File: config.mk
export PLATFORM = asap7
export DESIGN_NAME = hazard_ctrl
export DESIGN_NICKNAME = d
export VERILOG_FILES = /design/src/rtl/pipe_types_pkg.sv /design/src/rtl/hazard_raw_detect.sv /design/src/rtl/hazard_ctrl.sv
export SDC_FILE = /design/constraint.sdc
export NUM_CORES = 1
export LEC_CHECK = 0
export ABC_AREA = 1
export ABC_CLOCK_PERIOD_IN_PS = 230
export BUFFER_PORTS_ARGS = -buffer_cell BUFx2_ASAP7_75t_R
export CAP_MARGIN = 20
export CORE_MARGIN = 1
export CORE_UTILIZATION = 57
export CORNER = BC
export DETAILED_ROUTE_END_ITERATION = 10
export PLACE_DENSITY = 0.83
export SETUP_SLACK_MARGIN = 20.0
export SYNTH_ARGS = -nofsm -noshare
export SYNTH_HDL_FRONTEND = slang
export SYNTH_SLANG_ARGS = --single-unit
File: constraint.sdc
# times in ps, capacitances in fF
create_clock -name CLK -period 230 [get_ports CLK]
set_clock_uncertainty 20 [all_clocks]
set_input_delay 34.5 -clock CLK [delete_from_list [all_inputs] [get_ports CLK]]
set_output_delay 34.5 -clock CLK [all_outputs]
set_load 5 [all_outputs]
File: src/rtl/pipe_types_pkg.sv
// Shared pipeline types for the hazard controller: controller mode and
// per-latch hold/bubble controls.
package pipe_types_pkg;
   typedef enum logic [1:0] {RUN, MEMWAIT, MULDIV} hazard_state_t;

   typedef struct packed {
      logic stall;
      logic flush;
   } latch_ctrl_t;

   localparam latch_ctrl_t LATCH_GO    = '{stall: 1'b0, flush: 1'b0};
   localparam latch_ctrl_t LATCH_HOLD  = '{stall: 1'b1, flush: 1'b0};
   localparam latch_ctrl_t LATCH_FLUSH = '{stall: 1'b0, flush: 1'b1};

   function automatic int md_width(input int lat);
      return (lat > 1) ? $clog2(lat) : 1;
   endfunction
endpackage

File: src/rtl/hazard_raw_detect.sv
// Combinational RAW detector: flags when the ID instruction must wait for an
// EX/MEM producer that the forwarding network cannot satisfy.
module hazard_raw_detect #(
   parameter int REG_W  = 5,
   parameter bit FWD_EN = 1'b1
) (
   input  logic [REG_W-1:0] i_id_rs,
   input  logic [REG_W-1:0] i_id_rt,
   input  logic             i_id_use_rs,
   input  logic             i_id_use_rt,
   input  logic             i_ex_regwrite,
   input  logic             i_ex_memread,
   input  logic [REG_W-1:0] i_ex_wsel,
   input  logic             i_mem_regwrite,
   input  logic [REG_W-1:0] i_mem_wsel,
   output logic             o_raw_stall
);
   logic w_hit_ex;
   logic w_hit_mem;
   logic w_fwd;

   // Register 0 is hardwired, so a write to it never creates a dependency.
   assign w_hit_ex = i_ex_regwrite && (i_ex_wsel != '0) &&
                     ((i_id_use_rs && (i_id_rs == i_ex_wsel)) ||
                      (i_id_use_rt && (i_id_rt == i_ex_wsel)));
   assign w_hit_mem = i_mem_regwrite && (i_mem_wsel != '0) &&
                      ((i_id_use_rs && (i_id_rs == i_mem_wsel)) ||
                       (i_id_use_rt && (i_id_rt == i_mem_wsel)));
   assign w_fwd = FWD_EN;

   assign o_raw_stall = w_fwd ? (w_hit_ex && i_ex_memread) : (w_hit_ex || w_hit_mem);
endmodule

File: src/rtl/hazard_ctrl.sv
// Pipeline hazard controller: memory freeze, mul/div interlock, redirect
// (held across freezes), RAW and fetch-miss stalls, plus stall/flush counters.
module hazard_ctrl
   import pipe_types_pkg::*;
#(
   parameter int REG_W      = 5,
   parameter bit FWD_EN     = 1'b1,
   parameter int MULDIV_LAT = 4,
   parameter int CNT_W      = 32
) (
   input  logic             CLK,
   input  logic             RST,
   input  logic [REG_W-1:0] id_rs,
   input  logic [REG_W-1:0] id_rt,
   input  logic             id_use_rs,
   input  logic             id_use_rt,
   input  logic             ex_regwrite,
   input  logic             ex_memread,
   input  logic [REG_W-1:0] ex_wsel,
   input  logic             mem_regwrite,
   input  logic [REG_W-1:0] mem_wsel,
   input  logic             mem_dren,
   input  logic             mem_dwen,
   input  logic             dhit,
   input  logic             ihit,
   input  logic             ex_redirect,
   input  logic             ex_muldiv_start,
   output logic             pc_en,
   output logic             stall_if_id,
   output logic             stall_id_ex,
   output logic             stall_ex_mem,
   output logic             stall_mem_wb,
   output logic             flush_if_id,
   output logic             flush_id_ex,
   output logic             flush_ex_mem,
   output logic             muldiv_busy,
   output logic [CNT_W-1:0] stall_cnt,
   output logic [CNT_W-1:0] flush_cnt
);
   localparam int               MD_W    = md_width(MULDIV_LAT);
   localparam logic [MD_W-1:0]  MD_LOAD = MD_W'(MULDIV_LAT - 1);

   logic [MD_W-1:0]  r_md_cnt;
   logic             r_redirect_pend;
   logic [CNT_W-1:0] r_stall_cnt;
   logic [CNT_W-1:0] r_flush_cnt;

   logic            w_mem_wait;
   logic            w_raw_stall;
   logic            w_redir;
   logic            w_redir_apply;
   hazard_state_t   w_state;
   logic            w_pc_en;
   logic            w_stall_mem_wb;
   latch_ctrl_t     w_if_id;
   latch_ctrl_t     w_id_ex;
   latch_ctrl_t     w_ex_mem;

   hazard_raw_detect #(
      .REG_W  (REG_W),
      .FWD_EN (FWD_EN)
   ) u_raw (
      .i_id_rs        (id_rs),
      .i_id_rt        (id_rt),
      .i_id_use_rs    (id_use_rs),
      .i_id_use_rt    (id_use_rt),
      .i_ex_regwrite  (ex_regwrite),
      .i_ex_memread   (ex_memread),
      .i_ex_wsel      (ex_wsel),
      .i_mem_regwrite (mem_regwrite),
      .i_mem_wsel     (mem_wsel),
      .o_raw_stall    (w_raw_stall)
   );

   assign w_mem_wait    = (mem_dren || mem_dwen) && !dhit;
   assign w_state       = w_mem_wait ? MEMWAIT : ((r_md_cnt != '0) ? MULDIV : RUN);
   assign w_redir       = ex_redirect || r_redirect_pend;
   assign w_redir_apply = !RST && (w_state == RUN) && w_redir;

   always_comb begin
      w_pc_en        = 1'b1;
      w_stall_mem_wb = 1'b0;
      w_if_id        = LATCH_GO;
      w_id_ex        = LATCH_GO;
      w_ex_mem       = LATCH_GO;
      if (RST) begin
         w_pc_en        = 1'b0;
         w_stall_mem_wb = 1'b1;
         w_if_id        = LATCH_HOLD;
         w_id_ex        = LATCH_HOLD;
         w_ex_mem       = LATCH_HOLD;
      end else begin
         case (w_state)
            MEMWAIT: begin
               w_pc_en        = 1'b0;
               w_stall_mem_wb = 1'b1;
               w_if_id        = LATCH_HOLD;
               w_id_ex        = LATCH_HOLD;
               w_ex_mem       = LATCH_HOLD;
            end
            MULDIV: begin
               // Mul/div keeps EX; MEM receives bubbles until it finishes.
               w_pc_en  = 1'b0;
               w_if_id  = LATCH_HOLD;
               w_id_ex  = LATCH_HOLD;
               w_ex_mem = LATCH_FLUSH;
            end
            default: begin
               if (w_redir) begin
                  w_if_id = LATCH_FLUSH;
                  w_id_ex = LATCH_FLUSH;
               end else if (w_raw_stall) begin
                  w_pc_en = 1'b0;
                  w_if_id = LATCH_HOLD;
                  w_id_ex = LATCH_FLUSH;
               end else if (!ihit) begin
                  w_pc_en = 1'b0;
                  w_if_id = LATCH_FLUSH;
               end
            end
         endcase
      end
   end

   always_ff @(posedge CLK) begin
      if (RST) begin
         r_md_cnt        <= '0;
         r_redirect_pend <= 1'b0;
         r_stall_cnt     <= '0;
         r_flush_cnt     <= '0;
      end else begin
         if (!w_mem_wait) begin
            if (r_md_cnt != '0) begin
               r_md_cnt <= r_md_cnt - MD_W'(1);
            end else if (ex_muldiv_start) begin
               r_md_cnt <= MD_LOAD;
            end
         end
         // A redirect seen while frozen is latched so it survives its source dropping.
         if (w_mem_wait && ex_redirect) begin
            r_redirect_pend <= 1'b1;
         end else if (w_redir_apply) begin
            r_redirect_pend <= 1'b0;
         end
         if (!w_pc_en) begin
            r_stall_cnt <= r_stall_cnt + CNT_W'(1);
         end
         if (w_redir_apply) begin
            r_flush_cnt <= r_flush_cnt + CNT_W'(1);
         end
      end
   end

   assign pc_en        = w_pc_en;
   assign stall_if_id  = w_if_id.stall;
   assign stall_id_ex  = w_id_ex.stall;
   assign stall_ex_mem = w_ex_mem.stall;
   assign stall_mem_wb = w_stall_mem_wb;
   assign flush_if_id  = w_if_id.flush;
   assign flush_id_ex  = w_id_ex.flush;
   assign flush_ex_mem = w_ex_mem.flush;
   assign muldiv_busy  = !RST && (r_md_cnt != '0);
   assign stall_cnt    = r_stall_cnt;
   assign flush_cnt    = r_flush_cnt;
endmodule

File: asap7_excerpts/config.mk
# From asap7/config.mk (excerpt)
# The design's config.mk overrides what is set with ?=.
export DONT_USE_CELLS          = *x1p*_ASAP7* *xp*_ASAP7*
export DONT_USE_CELLS          += SDF* ICG*
export IO_PLACER_H             ?= M4
export IO_PLACER_V             ?= M5
export MIN_ROUTING_LAYER       ?= M2
export MIN_CLK_ROUTING_LAYER   ?= M4
export MAX_ROUTING_LAYER       ?= M7
File: asap7_excerpts/tech.lef
# From asap7/lef/asap7_tech_1x_201209.lef (excerpt)
LAYER M1
  TYPE ROUTING ;
  DIRECTION VERTICAL ;
  PITCH 0.036 ;
  WIDTH 0.018 ;
END M1
LAYER M2
  TYPE ROUTING ;
  DIRECTION HORIZONTAL ;
  WIDTH 0.018 ;
  PITCH 0.045 0.036 ;
END M2
LAYER M3
  TYPE ROUTING ;
  DIRECTION VERTICAL ;
  PITCH 0.036 ;
  WIDTH 0.018 ;
END M3
LAYER M4
  TYPE ROUTING ;
  DIRECTION HORIZONTAL ;
  PITCH 0.048 ;
  WIDTH 0.024 ;
END M4
LAYER M5
  TYPE ROUTING ;
  DIRECTION VERTICAL ;
  PITCH 0.048 ;
  WIDTH 0.024 ;
END M5
LAYER M6
  TYPE ROUTING ;
  DIRECTION HORIZONTAL ;
  PITCH 0.064 ;
  WIDTH 0.032 ;
END M6
LAYER M7
  TYPE ROUTING ;
  DIRECTION VERTICAL ;
  PITCH 0.064 ;
  WIDTH 0.032 ;
  TYPE ROUTING ;
  DIRECTION VERTICAL ;
END M7
# From asap7/lef/asap7sc7p5t_28_R_1x_220121a.lef (excerpt)
SITE asap7sc7p5t
  CLASS CORE ;
  SIZE 0.054 BY 0.270 ;
END asap7sc7p5t
File: asap7_excerpts/setRC.tcl
# From asap7/setRC.tcl (excerpt)
# kohm/um and fF/um, for estimates until the routed wires are extracted.
set_layer_rc -layer M2 -resistance 4.62311E-02 -capacitance 1.84542E-01
set_layer_rc -layer M3 -resistance 3.63251E-02 -capacitance 1.53955E-01
set_layer_rc -layer M4 -resistance 2.03083E-02 -capacitance 1.89434E-01
set_layer_rc -layer M5 -resistance 1.93005E-02 -capacitance 1.71593E-01
set_layer_rc -layer M6 -resistance 1.18619E-02 -capacitance 1.76146E-01
set_layer_rc -layer M7 -resistance 1.25311E-02 -capacitance 1.47030E-01
set_wire_rc -signal -resistance 3.23151E-02 -capacitance 1.73323E-01
set_wire_rc -clock -resistance 5.13971E-02 -capacitance 1.44549E-01
File: asap7_excerpts/cells.lib
/* Excerpt of the cell library that the flow read, with its values unchanged. Cells: for some kinds
   of gate, the type with the most total area after synthesis of run 1. Some cells of the worst
   setup path after synthesis of run 1 are included. Delay tables are given for some arcs of that
   path, cut to the rows and columns near its slews and loads. Of an arc's conditions, only those
   that set its delay on the path are kept. Further tables are examples, with their first few index
   points only. Units and nominal conditions, the same in each file, are given once. Everything else
   is left out. */
/* asap7/lib/NLDM/asap7sc7p5t_AO_RVT_FF_nldm_211120.lib.gz */
library (asap7sc7p5t_AO_RVT_FF_nldm_211120) {
  delay_model : table_lookup;
  capacitive_load_unit (1,ff);
  leakage_power_unit : "1pW";
  time_unit : "1ps";
  voltage_unit : "1V";
  nom_temperature : 0;
  nom_voltage : 0.77;
  operating_conditions (PVT_0P77V_0C) {
    process : 1;
    temperature : 0;
    voltage : 0.77;
  }
  lu_table_template (delay_template_7x7_x1) {
    variable_1 : input_net_transition;
    variable_2 : total_output_net_capacitance;
  }
  cell (AOI21x1_ASAP7_75t_R) {
    area : 0.11664;
    leakage_power () {
      value : 80.7926;
    }
    pin (Y) {
      direction : output;
      function : "(!A1 * !B) + (!A2 * !B)";
      max_capacitance : 23.04;
      timing () {
        related_pin : "A2";
        timing_sense : negative_unate;
        timing_type : combinational;
        cell_fall (delay_template_7x7_x1) {
          index_1 ("20, 40");
          index_2 ("2.88, 5.76");
          values ( \
            "13.3079, 19.2672", \
            "16.0728, 22.8223" \
          );
        }
      }
    }
    pin (A1) {
      direction : input;
      capacitance : 1.23979;
      rise_capacitance : 1.22328;
      fall_capacitance : 1.23979;
    }
    pin (A2) {
      direction : input;
      capacitance : 1.08977;
      rise_capacitance : 1.08884;
      fall_capacitance : 1.08977;
    }
    pin (B) {
      direction : input;
      capacitance : 1.24162;
      rise_capacitance : 1.24162;
      fall_capacitance : 1.23913;
    }
  }
}
/* asap7/lib/NLDM/asap7sc7p5t_INVBUF_RVT_FF_nldm_220122.lib.gz */
library (asap7sc7p5t_INVBUF_RVT_FF_nldm_211120) {
  lu_table_template (delay_template_7x7_x1) {
    variable_1 : input_net_transition;
    variable_2 : total_output_net_capacitance;
  }
  cell (BUFx3_ASAP7_75t_R) {
    area : 0.08748;
    pin (Y) {
      direction : output;
      function : "A";
      max_capacitance : 92.16;
      timing () {
        related_pin : "A";
        timing_sense : positive_unate;
        timing_type : combinational;
        cell_fall (delay_template_7x7_x1) {
          index_1 ("5, 10, 20");
          index_2 ("1.44, 2.88, 5.76");
          values ( \
            "12.1753, 13.7857, 16.5021", \
            "13.7892, 15.4008, 18.1104", \
            "16.8735, 18.4813, 21.196" \
          );
        }
      }
    }
    pin (A) {
      direction : input;
      capacitance : 0.693513;
      rise_capacitance : 0.693366;
      fall_capacitance : 0.693513;
    }
  }
  cell (INVx1_ASAP7_75t_R) {
    area : 0.04374;
    pin (Y) {
      direction : output;
      function : "!A";
      max_capacitance : 46.08;
      timing () {
        related_pin : "A";
        timing_sense : negative_unate;
        timing_type : combinational;
        cell_rise (delay_template_7x7_x1) {
          index_1 ("10, 20");
          index_2 ("2.88, 5.76, 11.52");
          values ( \
            "12.5882, 20.1878, 35.2695", \
            "16.0743, 23.6779, 38.7117" \
          );
        }
      }
    }
    pin (A) {
      direction : input;
      capacitance : 0.683716;
      rise_capacitance : 0.683678;
      fall_capacitance : 0.683716;
    }
  }
}
/* asap7/lib/NLDM/asap7sc7p5t_OA_RVT_FF_nldm_211120.lib.gz */
library (asap7sc7p5t_OA_RVT_FF_nldm_211120) {
  lu_table_template (delay_template_7x7_x1) {
    variable_1 : input_net_transition;
    variable_2 : total_output_net_capacitance;
  }
  cell (OAI21x1_ASAP7_75t_R) {
    area : 0.11664;
    pin (Y) {
      direction : output;
      function : "(!A1 * !A2) + (!B)";
      max_capacitance : 46.08;
      timing () {
        related_pin : "B";
        timing_sense : negative_unate;
        timing_type : combinational;
        when : "(!A1 * A2)";
        cell_fall (delay_template_7x7_x1) {
          index_1 ("5, 10");
          index_2 ("2.88, 5.76, 11.52");
          values ( \
            "10.8912, 16.7177, 28.2227", \
            "12.2977, 18.1639, 29.6751" \
          );
        }
      }
    }
    pin (A1) {
      direction : input;
      capacitance : 1.23921;
      rise_capacitance : 1.23921;
      fall_capacitance : 1.22492;
    }
    pin (A2) {
      direction : input;
      capacitance : 1.07892;
      rise_capacitance : 1.07761;
      fall_capacitance : 1.07892;
    }
    pin (B) {
      direction : input;
      capacitance : 1.37889;
      rise_capacitance : 1.37827;
      fall_capacitance : 1.37889;
    }
  }
}
/* asap7/lib/NLDM/asap7sc7p5t_SIMPLE_RVT_FF_nldm_211120.lib.gz */
library (asap7sc7p5t_SIMPLE_RVT_FF_nldm_250407) {
  lu_table_template (delay_template_7x7) {
    variable_1 : input_net_transition;
    variable_2 : total_output_net_capacitance;
  }
  cell (NAND2x1_ASAP7_75t_R) {
    area : 0.08748;
    cell_leakage_power : 73.0228;
    leakage_power () {
      value : 73.0228;
    }
    pin (Y) {
      direction : output;
      function : "(!A) + (!B)";
      max_capacitance : 46.08;
    }
    pin (A) {
      direction : input;
      capacitance : 1.07898;
      rise_capacitance : 1.07898;
      fall_capacitance : 1.04531;
    }
    pin (B) {
      direction : input;
      capacitance : 1.08055;
      rise_capacitance : 1.07894;
      fall_capacitance : 1.08055;
    }
  }
  cell (NOR2x1_ASAP7_75t_R) {
    area : 0.08748;
    cell_leakage_power : 45.8729;
    leakage_power () {
      value : 45.8729;
    }
    pin (Y) {
      direction : output;
      function : "(!A * !B)";
      max_capacitance : 46.08;
    }
    pin (A) {
      direction : input;
      capacitance : 1.08944;
      rise_capacitance : 1.05275;
      fall_capacitance : 1.08944;
    }
    pin (B) {
      direction : input;
      capacitance : 1.10419;
      rise_capacitance : 1.10419;
      fall_capacitance : 1.10223;
    }
  }
  cell (NOR2x2_ASAP7_75t_R) {
    area : 0.1458;
    pin (Y) {
      direction : output;
      function : "(!A * !B)";
      max_capacitance : 92.16;
      timing () {
        related_pin : "A";
        timing_sense : negative_unate;
        timing_type : combinational;
        cell_rise (delay_template_7x7) {
          index_1 ("10, 20, 40");
          index_2 ("2.88, 5.76, 11.52");
          values ( \
            "10.0268, 13.8147, 21.2859", \
            "11.9701, 16.1739, 23.7155", \
            "14.6001, 19.6314, 28.2149" \
          );
        }
      }
    }
    pin (A) {
      direction : input;
      capacitance : 2.10831;
      rise_capacitance : 2.03878;
      fall_capacitance : 2.10831;
    }
    pin (B) {
      direction : input;
      capacitance : 2.22658;
      rise_capacitance : 2.22658;
      fall_capacitance : 2.22236;
    }
  }
}
/* asap7/lib/NLDM/asap7sc7p5t_SEQ_RVT_FF_nldm_220123.lib */
library (asap7sc7p5t_SEQ_RVT_FF_nldm_220123) {
  power_lut_template (passive_power_template_7x1) {
    variable_1 : input_transition_time;
  }
  cell (DFFHQNx1_ASAP7_75t_R) {
    area : 0.2916;
    leakage_power () {
      value : 150.698;
    }
    pin (QN) {
      direction : output;
      function : "IQN";
      max_capacitance : 46.08;
    }
    pin (CLK) {
      direction : input;
      capacitance : 0.52201;
      rise_capacitance : 0.517449;
      fall_capacitance : 0.52201;
      internal_power () {
        when : "(!D * !QN)";
        fall_power (passive_power_template_7x1) {
          index_1 ("5, 10, 20");
          values ( \
            "0.729938, 0.724046, 0.718802" \
          );
        }
      }
    }
    pin (D) {
      direction : input;
      capacitance : 0.62135;
      rise_capacitance : 0.62135;
      fall_capacitance : 0.619256;
    }
    ff (IQN,IQNN) {
      clocked_on : "CLK";
      next_state : "!D";
    }
  }
}
**Yosys cells after proc, flatten, opt, wreduce, memory -nomap -nowiden**

Index checks and enable logic that the tools add are counted.

- Add/subtract/negate cells: 3
- $mul: 0
- Divide/modulo/power cells: 0
- Order comparisons: 0
- Equal/unequal tests: 4
- Shift-type cells: 0
- Multiplexer cells: 24
- Bitwise operators: 1
- Reductions and logical operators: 22

Operators by type and width:

| kind | count |
|---|---|
| adder 32 x 1 -> 32 bit, second input constant | 2 |
| two-way mux 2 bit | 11 |
| two-way mux 1 bit | 12 |
| equality test 5 bit | 2 |
| logical AND 1 bit | 10 |
| nonzero test 2 bit | 3 |
| nonzero test 5 bit | 1 |
| case mux 2 bit (2 select lines) | 1 |
| logical OR 1 bit | 3 |
| equality test 2 x 1 -> 1 bit, second input constant | 1 |
| equality test 2 bit, second input constant | 1 |
| logical NOT 1 bit | 2 |
| logical NOT 2 bit | 1 |
| AND reduction 2 bit | 1 |
| OR reduction 2 bit | 1 |
| subtractor 2 x 1 -> 2 bit, second input constant | 1 |
| inverter 1 bit | 1 |

- Bits in registers: 67
- Latch bits: 0
- RAM bits: 0
- Bits in read-only memories: 0
- Bits of input ports: 33
- Output and inout bits: 73
- Logic and storage cells: 58
- Memories kept: 0

**Longest topological paths before layout**

Gate-level depths: netlist of run 1.

- Depth after elaboration: 9
- Mapped depth: 11
- Mapped depth without buffers: 10

**By module**

Synthesis of run 1 repeated with hierarchy kept, for this count alone.

- Cells, all modules: 654
- Area total of the unflattened synthesis: 73.119 um^2

Modules (own cells, without submodules):

| module | times used | cells each | area each (um^2) | seq. area each (um^2) |
|---|---|---|---|---|
| hazard_ctrl | 1 | 630 | 70.028 | 19.537 |
| hazard_raw_detect | 1 | 24 | 3.091 | 0.000 |

**Least setup slack after synthesis of run 1**

OpenSTA, ideal clock, no wires.

- Path kind: input to output
- Start: in RST
- End: out pc_en
- Arrival time: 194.6 ps
- Data required time: 175.5 ps
- Setup slack: -19.1 ps
- Stages: 9
- Path buffers: 2
- Cells stage by stage: BUFx3 INVx2 OAI21x1 NOR2x2 INVx4 NOR2x2 AOI21x1 BUFx6f INVx1

- Word-level cells in the longest chain between the ends: 1

RTL lines:

| what | line | source |
|---|---|---|
| from (decl) | hazard_ctrl.sv:12 | `input logic RST,` |
| two-way mux 1 bit | hazard_ctrl.sv:86 | `if (RST) begin` |
| to (decl) | hazard_ctrl.sv:28 | `output logic pc_en,` |

Every way passes these cells.

**Worst setup path after layout of run 1**

- Start: reg r_md_cnt[1]
- End: out pc_en

- Word-level cells in the longest chain between the ends: 7
- Elaborated cells on any way between the ends: 8
- Those cells by class: 2 x eq/ne; 4 x mux; 2 x reduce/logical

RTL lines:

| what | line | source |
|---|---|---|
| from (decl) | hazard_ctrl.sv:43 | `logic [MD_W-1:0] r_md_cnt;` |
| from (signal assigned) | hazard_ctrl.sv:134 | `r_md_cnt <= r_md_cnt - MD_W'(1);` |
| nonzero test 2 bit * | hazard_ctrl.sv:76 | `assign w_state = w_mem_wait ? MEMWAIT : ((r_md_cnt != '0) ? MULDIV : RUN);` |
| two-way mux 2 bit * (2 in a row) | hazard_ctrl.sv:76 |  |
| equality test 2 bit / equality test 2 x 1 -> 1 bit (equally long branches) | hazard_ctrl.sv:93 | `case (w_state)` |
| OR reduction 2 bit (no line) * | n/a |  |
| two-way mux 1 bit * | hazard_ctrl.sv:93 |  |
| two-way mux 1 bit * | hazard_ctrl.sv:86 |  |

Mark *: on every way between the ends. The rest lies on a longest branch, timed or not.

**Use of the excerpt's cells after synthesis of run 1**

Instances and area:

| cell type | count | area of all instances (um^2) |
|---|---|---|
| DFFHQNx1 | 67 | 19.537 |
| NAND2x1 | 75 | 6.561 |
| AOI21x1 | 53 | 6.182 |
| NOR2x1 | 65 | 5.686 |
| OAI21x1 | 48 | 5.599 |
| INVx1 | 97 | 4.243 |
| BUFx3 | 6 | 0.525 |
| NOR2x2 | 3 | 0.437 |
| other types (23) | 180 | 20.806 |
| total | 594 | 69.576 |

**Worst setup path after synthesis of run 1, arc by arc**

OpenSTA, ideal clock, no wires.

- Path kind: input to output
- Arrival at the input port: 34.5 ps

Arcs:

| cell type | pins | edges | input slew (ps) | fanout | load (fF) | cell delay (ps) | arrival at the output (ps) |
|---|---|---|---|---|---|---|---|
| BUFx3 | A->Y | fall->fall | 0.0 | 5 | 3.69 | 12.9 | 47.4 |
| INVx2 | A->Y | fall->rise | 9.4 | 2 | 1.96 | 6.9 | 54.3 |
| OAI21x1 | B->Y | rise->fall | 8.3 | 4 | 10.69 | 27.5 | 81.9 |
| NOR2x2 | B->Y | fall->rise | 51.3 | 3 | 4.31 | 19.6 | 101.5 |
| INVx4 | A->Y | rise->fall | 25.8 | 5 | 9.69 | 14.0 | 115.5 |
| NOR2x2 | A->Y | fall->rise | 17.7 | 8 | 8.26 | 18.9 | 134.4 |
| AOI21x1 | A2->Y | rise->fall | 30.6 | 4 | 4.75 | 18.9 | 153.3 |
| BUFx6f | A->Y | fall->fall | 28.1 | 10 | 10.41 | 22.1 | 175.5 |
| INVx1 | A->Y | fall->rise | 12.8 | 1 | 5.00 | 19.2 | 194.6 |

- Arrival time: 194.6 ps
- Data required time: 175.5 ps
- Setup slack: -19.1 ps

==> run_results.csv, run 1 <==
group,metric,value,unit
hold_path,min_path_type,"in -> reg",
floorplan,ioPinCount,106,
floorplan,rows,40,
detailed_routing,routed_wl,1550,µm
synth,yosys.area_share.simple,34.0,%
detailed_routing,drt_iter0_drc,73,
floorplan,die-area,170,µm²
setup_path,crit_path_max_fanout,4,
power_and_ir_drop,p_leak,66.8,nW
detailed_routing,drtPass1Iterations,4,
global_route,gr-total-overflow,0,
timing,worstMarginPinSlew,129,ps
detailed_routing,vias,5521,
status,violations,"setup timing",
final_layout,final_common_cell,"BUFx2",
final_layout,area_growth,34.8,%
synth,synth_ff_type,"DFFHQNx1",
timing,hold_viol,0,
power_and_ir_drop,peakVddDrop,11.4,mV
final_layout,fin_nets,806,
synth,synth_top_cell_area_share,28.1,%
synth,ys_ff_latch,67,
synth,synth_compound_area_share,20.3,%
floorplan,start_util,58.5,%
clock_tree,cts_buffers,9,
synth,yosysTopAreaCell,"DFFHQNx1",
global_route,grt_pass1_wl,2470,µm
synth,synthTopCellsByArea,"DFFHQNx1, NAND2x1, AOI21x1",
synth,synth_fa_ha_area_share,0,%
setup_path,arrival,191,ps
global_route,grt_usage,11.2,%
setup_path,cp.required,176,ps
synth,synth_cell_types,31,
floorplan,die_h,13.0,µm
hold_path,hold_start,"ex_muldiv_start",
synth,synth.avg_cell_area,0.117,µm²
setup_path,start_kind,"flop",
placed_design,hpwlAfterDp,1140,µm
final_layout,final_cell_mix,"BUFx2, INVx1, BUFx3",
clock_tree,cts_tree,"built",
setup_path,crit_type,"reg -> out",
setup_path,timing.rr.start,"r_md_cnt[1]$_SDFFE_PP0P_",
clock_tree,clock-sinks,67,
timing,final.period_utilization,107,%
synth,async_reset_ff_share,0,%
clock_tree,clock_latency,48,ps
global_route,grt_max_degree,37,
synth,synth-xor-area-share,8.30,%
timing,rsz0062_at_grt,"yes",
synth,ys_seq_area_share,28.1,%
detailed_routing,drc_errors,0,
floorplan,core,119,µm²
placed_design,pre_cts_ws,-8.35,ps
placed_design,gp_congestion,0.545,
power_and_ir_drop,power.density,12200,nW/µm²
clock_tree,clock-root-buffer,"BUFx4",
synth,yosysWarnings,1,
setup_path,end_kind,"output port",
clock_tree,htreeDepth,3,
placed_design,portBuffers,99,
timing,setup_viol,5,
final_layout,antennaDiodeCount,0,
final_layout,drive_gt1_share,45.6,%
detailed_routing,wl_per_cell,1.81,µm
placed_design,dp_cells,798,
timing,fmax,4070,MHz
clock_tree,cts.clk_slew.worst_paths,17,ps
synth,syn_nets,627,
timing,fin_crit,246,ps
detailed_routing,vias_per_cell,6.43,
synth,syn-cell-area,69.6,µm²
status,outcome,"finished, violations left",
clock_tree,clock_path_buffers,2,
final_layout,final_cell_count_no_fill,858,
timing,maxSlewViolCount,0,
flow_run,drv_cap,0,
floorplan,die_w,13.0,µm
synth,synth_comb_area_leader,"simple AND/OR/NAND/NOR gates",
timing,setup_ws,-15.8,ps
timing,timing.slew.headroom,59.5,%
synth,synth_cells,594,
power_and_ir_drop,power,1.14,mW
detailed_routing,ant_nets,0,
setup_path,setup.worst_path.start,"r_md_cnt[1]$_SDFFE_PP0P_",
global_route,grt_pass1_vias,5460,
[timing repair]
| action | 4_1_cts | 5_1_grt |
|---|---|---|
| pin swaps | 18 | 44 |
| hold buffers | 1 | 1 |
| gates cloned | 2 | 0 |
| setup buffers | 22 | 18 |
| resized for setup | 35 | 52 |
| endpoints found under the hold margin | 2 | 1 |
| setup endpoints to repair | 53 | 55 |
[state kept, by name, indices dropped and copies added, names as in the netlist]
name and cells:
stall_cnt 32, r_md_cnt 2, flush_cnt 32, r_redirect_pend 1
[kinds of logic after synthesis]
logic type	Yosys count
xor+xnor	36
flops	67
compound gates	123
buf+inv	121
simple gates	247
[cells in the mapped netlist, drive strengths merged, types with 9 or more instances]
cell    count
INV       100
NAND2      77
NOR2       68
DFFHQN     67
AOI21      53
OAI21      48
AND3       43
AND2       29
XOR2       26
BUF        21
NAND3      12
XNOR2      10
AO21        9
OA21        9
[worst paths after layout]
kind                                      to  slack (ps)  cells past startpoint
setup / recovery                       pc_en         -16                      7
hold / removal      r_md_cnt[1]$_SDFFE_PP0P_          10                      4
setup reg to reg  stall_cnt[12]$_SDFFE_PP0N_           3                     10
hold reg to reg   stall_cnt[19]$_SDFFE_PP0N_          16                      1
[through the flow]
stage	utilization, %	hold slack [ps]	instance area [µm²]	setup TNS, ps
after floorplan	-	14.5	71.9	-36.2
after global placement	69.9	15.5	83.2	-126
after detailed placement	69.9	16.0	83.2	-161
after CTS	75.0	0.118	89.3	-40.7
after global routing	78.8	6.45	93.8	-108
final	78.8	9.51	93.8	-64.9
[worst max-delay path: stages (launching register included)]
cell	delay, ps
DFFHQNx1	45
NAND2x2	21
NOR2x2	14
INVx4	8
NOR2x2	11
AOI21x1	21
INVx5	6
BUFx6f	14
[per-layer routing]
layer | share of wire (%) | GRT usage (%) | vias to the layer above | wire (µm)
M1 | - | - | 2226 | -
M2 | 36 | 23.4 | 2940 | 554
M3 | 51 | 23.5 | 286 | 796
M4 | 8.3 | 3.48 | 69 | 129
M5 | 4.6 | 4.48 | 0 | 71
M6 | 0 | 0 | 0 | 0
M7 | 0 | 0 | - | 0
[power by group]
part,internal [mW],switching (mW)
Sequential,0.446,0.00736
Clock,0.256,0.169
Combinational,0.128,0.136
Total,0.830,0.312
[final cells by class]
| class | instances | area (µm²) |
|---|---|---|
| multi-input combinational | 406 | 47.4 |
| fill | 514 | 25.2 |
| sequential | 67 | 19.6 |
| timing repair buffer | 189 | 17.3 |
| inverter | 100 | 4.77 |
| tap | 80 | 2.33 |
| clock buffer | 15 | 2.25 |
| clock inverter | 1 | 0.0729 |
(Power assumes the default switching activity.)
==> inputs of run 2 (changes only) <==
--- a/config.mk
+++ b/config.mk
@@ -5,15 +5,15 @@
 export SDC_FILE = /design/constraint.sdc
 export NUM_CORES = 1
 export LEC_CHECK = 0
-export ABC_AREA = 1
+export ABC_AREA = 0
 export ABC_CLOCK_PERIOD_IN_PS = 230
-export BUFFER_PORTS_ARGS = -buffer_cell BUFx2_ASAP7_75t_R
+export BUFFER_PORTS_ARGS = -buffer_cell BUFx3_ASAP7_75t_R
 export CAP_MARGIN = 20
 export CORE_MARGIN = 1
-export CORE_UTILIZATION = 57
+export CORE_UTILIZATION = 54
 export CORNER = BC
 export DETAILED_ROUTE_END_ITERATION = 10
-export PLACE_DENSITY = 0.83
+export PLACE_DENSITY = 0.82
 export SETUP_SLACK_MARGIN = 20.0
 export SYNTH_ARGS = -nofsm -noshare
 export SYNTH_HDL_FRONTEND = slang
==> run_results.csv, run 2 <==
group,metric,value,unit
setup_path,critPathMostFrequentCell,"BUFx6f",
floorplan,rows,36,
final_layout,antennaDiodeCount,0,
setup_path,crit_chain,"NAND2x1 > AOI211x1 > BUFx6f > OAI21x1 > AO21x2 > INVx2 > BUFx6f > BUFx6f",
timing,fmax,3960,MHz
final_layout,drive_gt1_share,50.0,%
power_and_ir_drop,peakVddDrop,3.91,mV
global_route,grt_usage,10.3,%
synth,synth_top_cell_area_share,37.1,%
power_and_ir_drop,clock_power_share,31.9,%
placed_design,gp_congestion,0.561,
floorplan,start_util,55.1,%
clock_tree,clock-root-buffer,"BUFx2",
status,violations,"setup timing",
power_and_ir_drop,switchingPower,0.230,mW
detailed_routing,vias_per_cell,6.45,
synth,synth_ff_type,"DFFHQNx1",
setup_path,crit_path_max_fanout,4,
floorplan,core,95.5,µm²
detailed_routing,drc_errors,0,
placed_design,portBuffers,99,
synth,synthTopCellsByArea,"DFFHQNx1, INVx1, OR3x1",
final_layout,n_fill_cell,454,
global_route,grt_max_degree,35,
timing,final.period_utilization,110,%
placed_design,pre_cts_ws,-15.4,ps
floorplan,ioPinCount,106,
detailed_routing,routed_wl,1190,µm
synth,ys_ff_latch,67,
detailed_routing,route.m3.wl,585,µm
synth,synth_cells,421,
synth,yosysWarnings,1,
final_layout,final_cell_mix,"BUFx3, INVx1, DFFHQNx1",
detailed_routing,vias,4474,
clock_tree,clock-sinks,67,
timing,fin_crit,252,ps
timing,maxSlewViolCount,0,
final_layout,area_growth,42.7,%
synth,synth_cell_types,31,
setup_path,crit_type,"reg -> out",
detailed_routing,wl_m4,139,µm
detailed_routing,wl_per_cell,1.71,µm
power_and_ir_drop,intPower,0.670,mW
floorplan,die_h,11.9,µm
clock_tree,clock_latency,45,ps
setup_path,slowest_stage,"DFFHQNx1",
power_and_ir_drop,switching_share,25.6,%
setup_path,start_kind,"flop",
final_layout,seq_area,19.6,µm²
floorplan,die-area,141,µm²
final_layout,multi_input_area,28.6,µm²
final_layout,fin_nets,650,
global_route,gr-total-overflow,0,
power_and_ir_drop,p_comb_share,18.6,%
power_and_ir_drop,p_leak,60.0,nW
clock_tree,htreeDepth,3,
timing,setup_viol,38,
setup_path,arrival,198,ps
setup_path,crit_buf_inv,4,
synth,yosysTopAreaCell,"DFFHQNx1",
global_route,grt_pass1_wl,1890,µm
power_and_ir_drop,pwr-share-seq,49.5,%
clock_tree,cts_buffers,9,
synth,synth.avg_cell_area,0.125,µm²
clock_tree,clock_path_buffers,2,
global_route,grt_pass1_vias,4393,
timing,timing.slew.headroom,80.5,%
status,outcome,"finished, violations left",
detailed_routing,wl_m2,416,µm
timing,setup_ws,-22.4,ps
timing,rsz0062_at_grt,"yes",
timing,hold_viol,0,
synth,async_reset_ff_share,0,%
setup_path,end_kind,"output port",
power_and_ir_drop,power.density,12000,nW/µm²
synth,ys_seq_area_share,37.1,%
hold_path,min_path_type,"in -> reg",
final_layout,final_common_cell,"BUFx3",
synth,synth_common_cells,"INVx1, DFFHQNx1, OR3x1",
detailed_routing,drt_iter0_drc,85,
flow_run,drv_cap,0,
clock_tree,cts_tree,"built",
floorplan,die_w,11.9,µm
setup_path,cp.required,176,ps
setup_path,cp_slowest_stage_delay,45,ps
synth,synth_most_common_cell,"INVx1",
setup_path,cpLargestDelayFamily,"buffers and inverters",
placed_design,hpwlAfterDp,854,µm
detailed_routing,drtPass1Iterations,4,
detailed_routing,ant_nets,0,
timing,worstMarginPinSlew,62.3,ps
synth,syn-cell-area,52.6,µm²
synth,syn_nets,454,
final_layout,final_util,78.6,%
clock_tree,cts.clk_slew.worst_paths,24,ps
[run 2: cells by family (layout without fill, tap and decap cells)]
group,count (synthesis),in the layout,share of synthesized area (%)
DFF,67,67,37.1
buffers and inverters,91,292,8.84
AOI/OAI and AO/OA,70,70,15.5
and+or+nand+nor,163,163,29.1
xor gates and xnor gates,30,30,9.45
[run 2: layout make-up]
type                       instances  area share [%]
multi-input combinational        263            38.2
inverter                          72            4.25
sequential                        67            26.1
clock buffer                      16            2.00
tap                               72            2.80
timing repair buffer             204            26.7
[run 2: routing by layer]
metal  GRT usage, %  share of wire (%)  vias up
M7                0                  0        -
M6                0                  0        0
M5             3.70                4.0        0
M4             4.36                 12       61
M3             21.1                 49      292
M2             21.5                 35     2320
M1                -                  -     1801
[run 2: final timing paths]
| check | start | to | slack, ps | cells past startpoint |
|---|---|---|---|---|
| worst min-delay path | ex_muldiv_start | r_md_cnt[1]$_SDFFE_PP0P_ | 7 | 4 |
| worst max-delay path | r_md_cnt[1]$_SDFFE_PP0P_ | pc_en | -22 | 8 |
| worst min register to register | stall_cnt[26]$_SDFFE_PP0N_ | stall_cnt[26]$_SDFFE_PP0N_ | 28 | 1 |
| worst max register to register | flush_cnt[10]$_SDFFE_PP0P_ | flush_cnt[27]$_SDFFE_PP0P_ | -13 | 7 |
[run 2: repair_timing]
action / CTS / global route
endpoints found under the setup margin: 65 / 62
endpoints found under the hold margin: 8 / 1
hold buffers: 2 / 1
cloned: 4 / 2
setup buffers: 16 / 11
pin swaps: 27 / 26
resized for setup: 16 / 29
[run 2: worst reg2reg max path, stage by stage (launching register included)]
cell and delay (ps):
DFFHQNx1 41, OR4x1 31, OR3x1 23, OR4x1 38
BUFx6f 19, OR5x1 36, XNOR2x1 12, AND2x4 15
[run 2: through the flow]
| stage | power, mW | cell area (µm²) | hold WS, ps | std cells | setup TNS [ps] |
|---|---|---|---|---|---|
| 2_1_floorplan | 0.551 | 53.2 | 19.8 | 421 | -487 |
| 3_3_place_gp | 0.593 | 68.4 | 26.9 | 642 | -178 |
| 3_5_place_dp | 0.594 | 68.4 | 27.0 | 642 | -205 |
| 4_1_cts | 0.878 | 72.4 | 0.412 | 680 | -174 |
| 5_1_grt | 0.920 | 75.0 | 4.56 | 694 | -512 |
| 6_report | 0.900 | 75.0 | 7.14 | 694 | -238 |
[run 2: power by group through the flow]
| stage | Clock [mW] | Combinational [mW] | Sequential [mW] |
|---|---|---|---|
| floorplan | 0 | 0.0858 | 0.465 |
| global placement | 0 | 0.129 | 0.464 |
| detailed placement | 0 | 0.130 | 0.464 |
| CTS | 0.290 | 0.143 | 0.445 |
| global route | 0.302 | 0.173 | 0.446 |
| finish | 0.287 | 0.168 | 0.445 |
==> inputs of run 3 (changes only) <==
--- a/config.mk
+++ b/config.mk
@@ -7,13 +7,13 @@
 export LEC_CHECK = 0
 export ABC_AREA = 0
 export ABC_CLOCK_PERIOD_IN_PS = 230
-export BUFFER_PORTS_ARGS = -buffer_cell BUFx3_ASAP7_75t_R
 export CAP_MARGIN = 20
-export CORE_MARGIN = 1
-export CORE_UTILIZATION = 54
+export CORE_MARGIN = 0.5
+export CORE_UTILIZATION = 55
 export CORNER = BC
 export DETAILED_ROUTE_END_ITERATION = 10
-export PLACE_DENSITY = 0.82
+export DONT_BUFFER_PORTS = 1
+export PLACE_DENSITY = 0.73
 export SETUP_SLACK_MARGIN = 20.0
 export SYNTH_ARGS = -nofsm -noshare
 export SYNTH_HDL_FRONTEND = slang
==> run_results.csv, run 3 (same netlist as run 2, synthesis figures left out) <==
group,metric,value,unit
hold_path,min_path_cells,5,
floorplan,core,94.5,µm²
power_and_ir_drop,p_comb_share,17.4,%
clock_tree,cts_buffers,9,
timing,whs,5.51,ps
setup_path,cp_slowest_stage_delay,45,ps
hold_path,min_path_type,"in -> reg",
global_route,grt_max_degree,26,
setup_path,end_kind,"output port",
detailed_routing,ant_nets,0,
detailed_routing,drc_errors,0,
final_layout,final_common_cell,"BUFx3",
power_and_ir_drop,power.density,13200,nW/µm²
timing,setup_tns,-640,ps
detailed_routing,drt_iter0_drc,69,
status,outcome,"finished, violations left",
timing,final.period_utilization,112,%
placed_design,portBuffers,0,
power_and_ir_drop,peakVddDrop,5.05,mV
global_route,grt_pass1_vias,3932,
flow_run,drv_cap,0,
timing,worstMarginPinSlew,71.0,ps
setup_path,setup.worst_path.start,"r_md_cnt[0]$_SDFFE_PP0P_",
status,violations,"setup timing",
final_layout,fin_nets,558,
floorplan,die_h,10.8,µm
detailed_routing,routed_wl,1100,µm
hold_path,hold_start,"ex_redirect",
setup_path,r2r_end,"flush_cnt[19]$_SDFFE_PP0P_",
final_layout,n_fill_cell,478,
timing,fin_crit,258,ps
global_route,grt_usage,11.8,%
detailed_routing,drtPass1Iterations,4,
detailed_routing,wl_per_cell,1.82,µm
setup_path,crit_type,"reg -> out",
setup_path,worst-r2r-setup-slack,-21,ps
power_and_ir_drop,pwr-share-seq,49.3,%
final_layout,antennaDiodeCount,0,
clock_tree,htreeDepth,3,
setup_path,crit_path_max_fanout,5,
floorplan,die-area,116,µm²
detailed_routing,vias,4106,
final_layout,seq_area,19.6,µm²
floorplan,ioPinCount,106,
clock_tree,clock-sinks,67,
setup_path,cp.required,176,ps
setup_path,arrival,203,ps
floorplan,rows,36,
timing,maxSlewViolCount,0,
placed_design,hpwlAfterDp,742,µm
placed_design,gp_congestion,0.544,
timing,rsz0062_at_grt,"yes",
setup_path,crit_chain,"NAND2x1 > AOI211x1 > BUFx6f > INVx4 > BUFx6f > BUFx6f > OR2x2 > OAI21x1",
setup_path,slowest_stage,"DFFHQNx1",
setup_path,start_kind,"flop",
power_and_ir_drop,intPower,0.677,mW
timing,fmax,3880,MHz
global_route,grt_pass1_wl,1720,µm
power_and_ir_drop,switching_share,25.1,%
setup_path,ff2ff_path_depth,10,
placed_design,dp_cells,547,
timing,hold_viol,0,
timing,setup_viol,50,
power_and_ir_drop,clock_power_share,33.4,%
final_layout,final_cell_count_no_fill,602,
hold_path,min_to,"r_redirect_pend$_SDFFE_PP0P_",
final_layout,drive_gt1_share,41.5,%
final_layout,multi_input_area,29.0,µm²
final_layout,area_growth,29.8,%
clock_tree,cts_tree,"built",
timing,timing.slew.headroom,77.8,%
setup_path,timing.rr.start,"r_md_cnt[0]$_SDFFE_PP0P_",
power_and_ir_drop,switchingPower,0.227,mW
clock_tree,cts.clk_slew.worst_paths,23,ps
global_route,gr-total-overflow,0,
final_layout,final_cell_mix,"BUFx3, INVx1, DFFHQNx1",
timing,setup_ws,-27.9,ps
clock_tree,clock-root-buffer,"BUFx2",
floorplan,start_util,55.7,%
power_and_ir_drop,p_leak,53.4,nW
floorplan,die_w,10.8,µm
clock_tree,clock_path_buffers,2,
clock_tree,clock_latency,46,ps
detailed_routing,vias_per_cell,6.82,
setup_path,critPathMostFrequentCell,"BUFx6f",
[run 3: cell types whose count changed in the layout (fill, tap and decap cells not counted), sizes merged]
| cell | before | now |
|---|---|---|
| BUF | 220 | 128 |
[run 3: layer usage]
layer	GRT usage (%)	up-vias	wire, µm
M1	-	1618	-
M3	22.7	261	520
M2	26.6	2167	403
M5	3.58	0	43
M4	5.25	60	131
M7	0	-	0
M6	0	0	0
[run 3: stage by stage]
stage / instance area (µm²) / util (%) / total power, mW / setup WS, ps
6_report: 68.3 / 72.3 / 0.904 / -27.9
5_1_grt: 68.3 / 72.3 / 0.926 / -35.3
4_1_cts: 66.1 / 70.0 / 0.884 / -28.7
3_5_place_dp: 60.1 / 63.6 / 0.567 / -12.0
3_3_place_gp: 60.1 / 63.6 / 0.566 / -10.3
2_1_floorplan: 53.2 / - / 0.551 / -27.6
[run 3: power groups by stage]
stage | Sequential (mW) | Clock [mW] | Combinational [mW]
2_1_floorplan | 0.465 | 0 | 0.0858
3_3_place_gp | 0.463 | 0 | 0.103
3_5_place_dp | 0.463 | 0 | 0.104
4_1_cts | 0.445 | 0.302 | 0.136
5_1_grt | 0.446 | 0.318 | 0.161
6_report | 0.446 | 0.302 | 0.157
[run 3: cell type report]
class                   instances  share of cell area, %
clock buffers                  16                   2.31
flip-flops and latches         67                   28.6
inverters                      72                   4.70
well taps                      72                   3.07
repair buffers                112                   18.9
multi-input cells             263                   42.4
[run 3: worst max-delay path by stage]
| stage | to | slack, ps | depth (start not counted) |
|---|---|---|---|
| 2_1_floorplan | flush_cnt[19]$_SDFFE_PP0P_ | -28 | 8 |
| 3_3_place_gp | flush_cnt[27]$_SDFFE_PP0P_ | -10 | 7 |
| 3_5_place_dp | flush_cnt[27]$_SDFFE_PP0P_ | -12 | 7 |
| 4_1_cts | flush_if_id | -29 | 8 |
| 5_1_grt | flush_if_id | -35 | 8 |
| 6_report | flush_if_id | -28 | 8 |
[run 3: critical path, delay by kind of cell, from the launching register on]
kind	cells	cell delay (ps)
flops	1	45
simple gates	2	28
buf+inv	4	48
compound gates	2	34
[run 3: timing repair]
action                                 CTS  global route
endpoints found under the hold margin   18             0
resized for setup                       43            22
setup endpoints to repair               54            66
pin swaps                               41            33
gates cloned                             7             1
hold buffers                             7             0
setup buffers                           18             6
